--- src/rtl/seq_num_gen_l2.sv ---
// Fetch-stage sequence-number allocator: hands out numbers in order and
// reclaims them oldest-first, up to p_reclaim_width per cycle, once committed.
module seq_num_gen_l2 #(
  parameter int p_seq_num_bits  = 5,
  parameter int p_reclaim_width = 2
) (
  input  logic                      clk,
  input  logic                      rst,
  output logic [p_seq_num_bits-1:0] alloc_seq_num,
  output logic                      alloc_val,
  input  logic                      alloc_rdy,
  input  logic                      commit_val,
  input  logic [p_seq_num_bits-1:0] commit_seq_num,
  input  logic [31:0]               commit_pc,
  input  logic [4:0]                commit_waddr,
  input  logic [31:0]               commit_wdata,
  input  logic                      commit_wen
);

  localparam int N  = 1 << p_seq_num_bits;
  localparam int KW = $clog2(p_reclaim_width + 1);

  typedef logic [p_seq_num_bits-1:0] seq_t;
  typedef logic [p_seq_num_bits:0]   cnt_t;

  seq_t         head_q, head_d;
  seq_t         tail_q, tail_d;
  logic [N-1:0] alloc_q, alloc_d;
  logic [N-1:0] done_q, done_d;
  cnt_t         entries_allocated, entries_allocated_d;

  logic          fire;
  logic [KW-1:0] reclaim_k;
  logic [N-1:0]  reclaim_mask;
  seq_t          scan_idx;
  logic          scan_run;

  logic unused_commit_fields;
  assign unused_commit_fields = ^{commit_pc, commit_waddr, commit_wdata, commit_wen};

  assign alloc_seq_num = head_q;
  assign alloc_val     = (entries_allocated != cnt_t'(N));
  assign fire          = alloc_val & alloc_rdy;

  // Walk from tail; the first entry that is not allocated-and-done ends the run.
  always_comb begin
    // NOTE: every variable gets a default before any conditional update, so no latch is inferred.
    reclaim_k    = '0;
    reclaim_mask = '0;
    scan_idx     = tail_q;
    scan_run     = 1'b1;
    for (int i = 0; i < p_reclaim_width; i++) begin
      scan_idx = tail_q + seq_t'(i);
      scan_run = scan_run & alloc_q[scan_idx] & done_q[scan_idx];
      if (scan_run) begin
        reclaim_mask[scan_idx] = 1'b1;
        reclaim_k              = reclaim_k + KW'(1);
      end
    end
  end

  always_comb begin
    alloc_d = alloc_q;
    done_d  = done_q;
    if (commit_val && alloc_q[commit_seq_num]) begin
      done_d[commit_seq_num] = 1'b1;
    end
    // Clear after the commit update so a late duplicate commit cannot resurrect a reclaimed slot.
    alloc_d = alloc_d & ~reclaim_mask;
    done_d  = done_d  & ~reclaim_mask;
    if (fire) begin
      alloc_d[head_q] = 1'b1;
    end
    head_d              = head_q + seq_t'(fire);
    tail_d              = tail_q + seq_t'(reclaim_k);
    entries_allocated_d = entries_allocated + cnt_t'(fire) - cnt_t'(reclaim_k);
  end

  always_ff @(posedge clk) begin
    if (rst) begin
      // NOTE: the alloc/done vectors must be reset, since reclaim reads them directly.
      head_q            <= '0;
      tail_q            <= '0;
      alloc_q           <= '0;
      done_q            <= '0;
      entries_allocated <= '0;
    end else begin
      // NOTE: non-blocking assignments so every register samples pre-edge values.
      head_q            <= head_d;
      tail_q            <= tail_d;
      alloc_q           <= alloc_d;
      done_q            <= done_d;
      entries_allocated <= entries_allocated_d;
    end
  end

  // Level 1: allocated number (3 chars); level 2 adds reclaim count (4 chars).
  function automatic string trace(int level);
    string s;
    s = "";
    if (level >= 1) begin
      s = fire ? $sformatf("%3d", int'(head_q)) : "   ";
    end
    if (level >= 2) begin
      s = {s, $sformatf("|-%2d", int'(reclaim_k))};
    end
    return s;
  endfunction

endmodule

--- config.mk ---
export PLATFORM = ihp-sg13g2
export DESIGN_NAME = seq_num_gen_l2
export DESIGN_NICKNAME = d
export VERILOG_FILES = /design/src/rtl/seq_num_gen_l2.sv
export SDC_FILE = /design/constraint.sdc
export NUM_CORES = 1
export LEC_CHECK = 0
export BUFFER_PORTS_ARGS = -buffer_cell sg13g2_buf_1
export CORE_UTILIZATION = 45
export CTS_CLUSTER_DIAMETER = 100
export DETAILED_ROUTE_END_ITERATION = 8
export PLACE_DENSITY_LB_ADDON = 0.08
export SLEW_MARGIN = 20
export SYNTH_ARGS = -nofsm -noshare
export SYNTH_HDL_FRONTEND = slang
export SYNTH_SLANG_ARGS = --single-unit
--- constraint.sdc ---
create_clock -name clk -period 1.9 [get_ports clk]
set_input_delay 0.19 -clock clk [delete_from_list [all_inputs] [get_ports clk]]
set_output_delay 0.19 -clock clk [all_outputs]
set_load 0.02 [all_outputs]
==> flow_metrics.env <==
export IMPL_dp_cells=807
export IMPL_crit_type="reg -> reg"
export IMPL_leakagePower_uw=0.601
export IMPL_cts_root_buffer="buf_8"
export IMPL_cp_max_fo=8
export IMPL_drt_iter0_drc=357
export IMPL_status="finished with violations"
export IMPL_fin_ws_ps=-99.7
export IMPL_p_per_area_nw_per_um2=351
export IMPL_chipWidth_um=181
export IMPL_wire_per_inst_um=29.1
export IMPL_clk_latency_ps=320
export IMPL_violations="max-fanout violations, negative setup slack"
export IMPL_slew_headroom_pct=58.4
export IMPL_gp_congestion=0.525
export IMPL_hold_viol=0
export IMPL_endpoint_kind="flop"
export IMPL_netlist_instances=631
export IMPL_whs_ps=115
export IMPL_nWellTaps=0
export IMPL_cap_violations=0
export IMPL_final_nets=919
export IMPL_totalWireLength_um=24400
export IMPL_synthFlopType="dfrbpq_1"
export IMPL_drv_fanout=1
export IMPL_fp_dieH_um=181
export IMPL_vdd_drop_max_v=0.0198
export IMPL_grt_pass1_wl_um=36700
export IMPL_drv_slew=0
export IMPL_timing_fmax_mhz=500
export IMPL_diodes=0
export IMPL_port_buffers=14
export IMPL_grt_use_total_pct=10.1
export IMPL_die_area_um2=32800
export IMPL_drc=0
export IMPL_yosys_area_top_type="dfrbpq_1"
export IMPL_finalCriticalPeriod_ps=2000
export IMPL_drive_gt1_share_pct=14.0
export IMPL_arrival_ps=2170
export IMPL_setup_violations=32
export IMPL_hold_path_class="in -> reg"
export IMPL_worstPathRequired_ps=2070
export IMPL_overflow=0
export IMPL_clock_sinks=80
export IMPL_synth_area_leaders="dfrbpq_1 41%, mux4_1 6.3%, nand2_1 6.1%, a21oi_1 5.6%, nor3_1 4.7%"
export IMPL_core_area_um2=20900
export IMPL_htree_levels=4
export IMPL_ys_seq_area_share_pct=40.8
export IMPL_syn_area_um2=9600
export IMPL_grt_max_degree=17
export IMPL_synth_distinct_cells=35
export IMPL_dr_pass1_iters=4
export IMPL_synth_top_cell_area_share_pct=40.8
export IMPL_antenna_left=0
export IMPL_cts_tree="done"
export IMPL_initial_core_util_pct=46.0
export IMPL_area_growth_pct=27.2
export IMPL_pre_cts_ws_ps=-223
export IMPL_rows=38
export IMPL_routed_via_density=6.31
export IMPL_synth_seq_cells=80
export IMPL_ioPinCount=85
export IMPL_post_dp_hpwl_um=19100
export IMPL_antenna_found_initial=0
export IMPL_start_kind="flop"
export IMPL_worst_pin_slew_ps=1040
export IMPL_fin_skew_ps=25.1
export IMPL_rsz0062_at_grt="yes"
export IMPL_cts_made_buffers=17
export IMPL_synth_avg_cell_area_um2=15.2
export IMPL_yosysWarningCount=1
export IMPL_final_cells=838
export IMPL_num_vias=5286
export IMPL_clkTransAtPathRegs_ps=30
export IMPL_fin_crit_sh_pct=105
export IMPL_cts_max_path_buffers=2
export IMPL_grt_pass1_vias=5301
through the flow:
stage	power, µW	utilization [%]	TNS (ps)	cell area (µm²)
2_1_floorplan	2430	-	0	10200
3_3_place_gp	2480	52.9	-3590	11000
3_5_place_dp	2480	52.9	-2440	11000
4_1_cts	4310	56.9	-90.0	11900
5_1_grt	4410	58.5	-7200	12200
6_report	4290	58.5	-1150	12200
critical path, cell delays in order (launching register included):
cell	delay, ps
dfrbpq_1	180
nand4_1	200
xnor2_1	120
buf_2	120
mux4_1	250
a221oi_1	180
buf_2	140
nand2b_1	90
buf_8	110
a21oi_2	110
buf_8	120
nor3_2	140
o21ai_1	80
path summary, 6_finish.rpt:
kind / from / endpoint / slack [ps] / depth (start not counted)
min reg2reg: done_q[6] / done_q[6] / 280 / 2
min: rst / entries_allocated[0] / 120 / 2
max: tail_q[2] / alloc_q[14] / -100 / 12
max reg2reg: tail_q[2] / alloc_q[14] / -100 / 12
cells in the final DEF (no fill, tap or decap), types with 8 or more instances in the layout:
master,instances
a21oi_1,53
a22oi_1,12
and2_1,43
and3_1,8
buf_1,113
buf_16,17
buf_2,23
buf_8,17
dfrbpq_1,79
inv_1,20
mux2_1,8
mux4_1,16
nand2_1,80
nand3_1,28
nand3b_1,10
nand4_1,8
nor2_1,33
nor2_2,11
nor2b_1,12
nor3_1,38
nor3_2,20
nor4_2,9
o21ai_1,35
tiehi,80
xnor2_1,13
metal layers:
metal	track usage (%)	up-vias	routed length (µm)
Metal5	0	-	15
Metal4	0.450	2	1270
Metal3	16.8	191	11300
Metal2	23.7	2466	11800
Metal1	-	2627	-
where the power goes:
group          total (µW)  switching [µW]  internal [µW]
Sequential           2310            9.34           2300
Clock                1820             558           1260
Combinational         163             104           58.9
flip-flops by register name, summed over array words and instances (netlist names):
name               cells
alloc_q               32
alloc_seq_num          5
done_q                32
entries_allocated      6
tail_q                 5
logic make-up after synthesis:
logic type	synth area share (%)
DFF	40.8
other	0.0756
AOI/OAI and AO/OA	12.2
and+or+nand+nor	31.3
muxes	7.86
buffers and inverters	5.73
xor gates and xnor gates	1.97
area by class of cell:
class                           instances  area (µm²)
Inverter                               20         109
Tie cell                               80         581
Multi-Input combinational cell        481        5300
Clock buffer                           17         749
Fill cell                            1176        8680
Timing Repair Buffer                  160        1550
Sequential cell                        80        3920
synthesized netlist by cell type (9+ instances only):
cell      instances
a21oi_1          59
a22oi_1          12
and2_1           44
and3_1            9
buf_1            37
dfrbpq_1         80
inv_1            20
mux4_1           16
nand2_1          81
nand3_1          28
nand3b_1         10
nor2_1           42
nor2b_1          13
nor3_1           50
o21ai_1          35
xnor2_1          13
what timing repair did:
item	4_1_cts	5_1_grt
endpoints found under the setup margin	34	75
cloned	0	0
hold buffers	0	0
endpoints found under the hold margin	0	0
resized for setup	11	46
setup buffers	6	9
pin swaps	17	51
(Power assumes the default switching activity.)
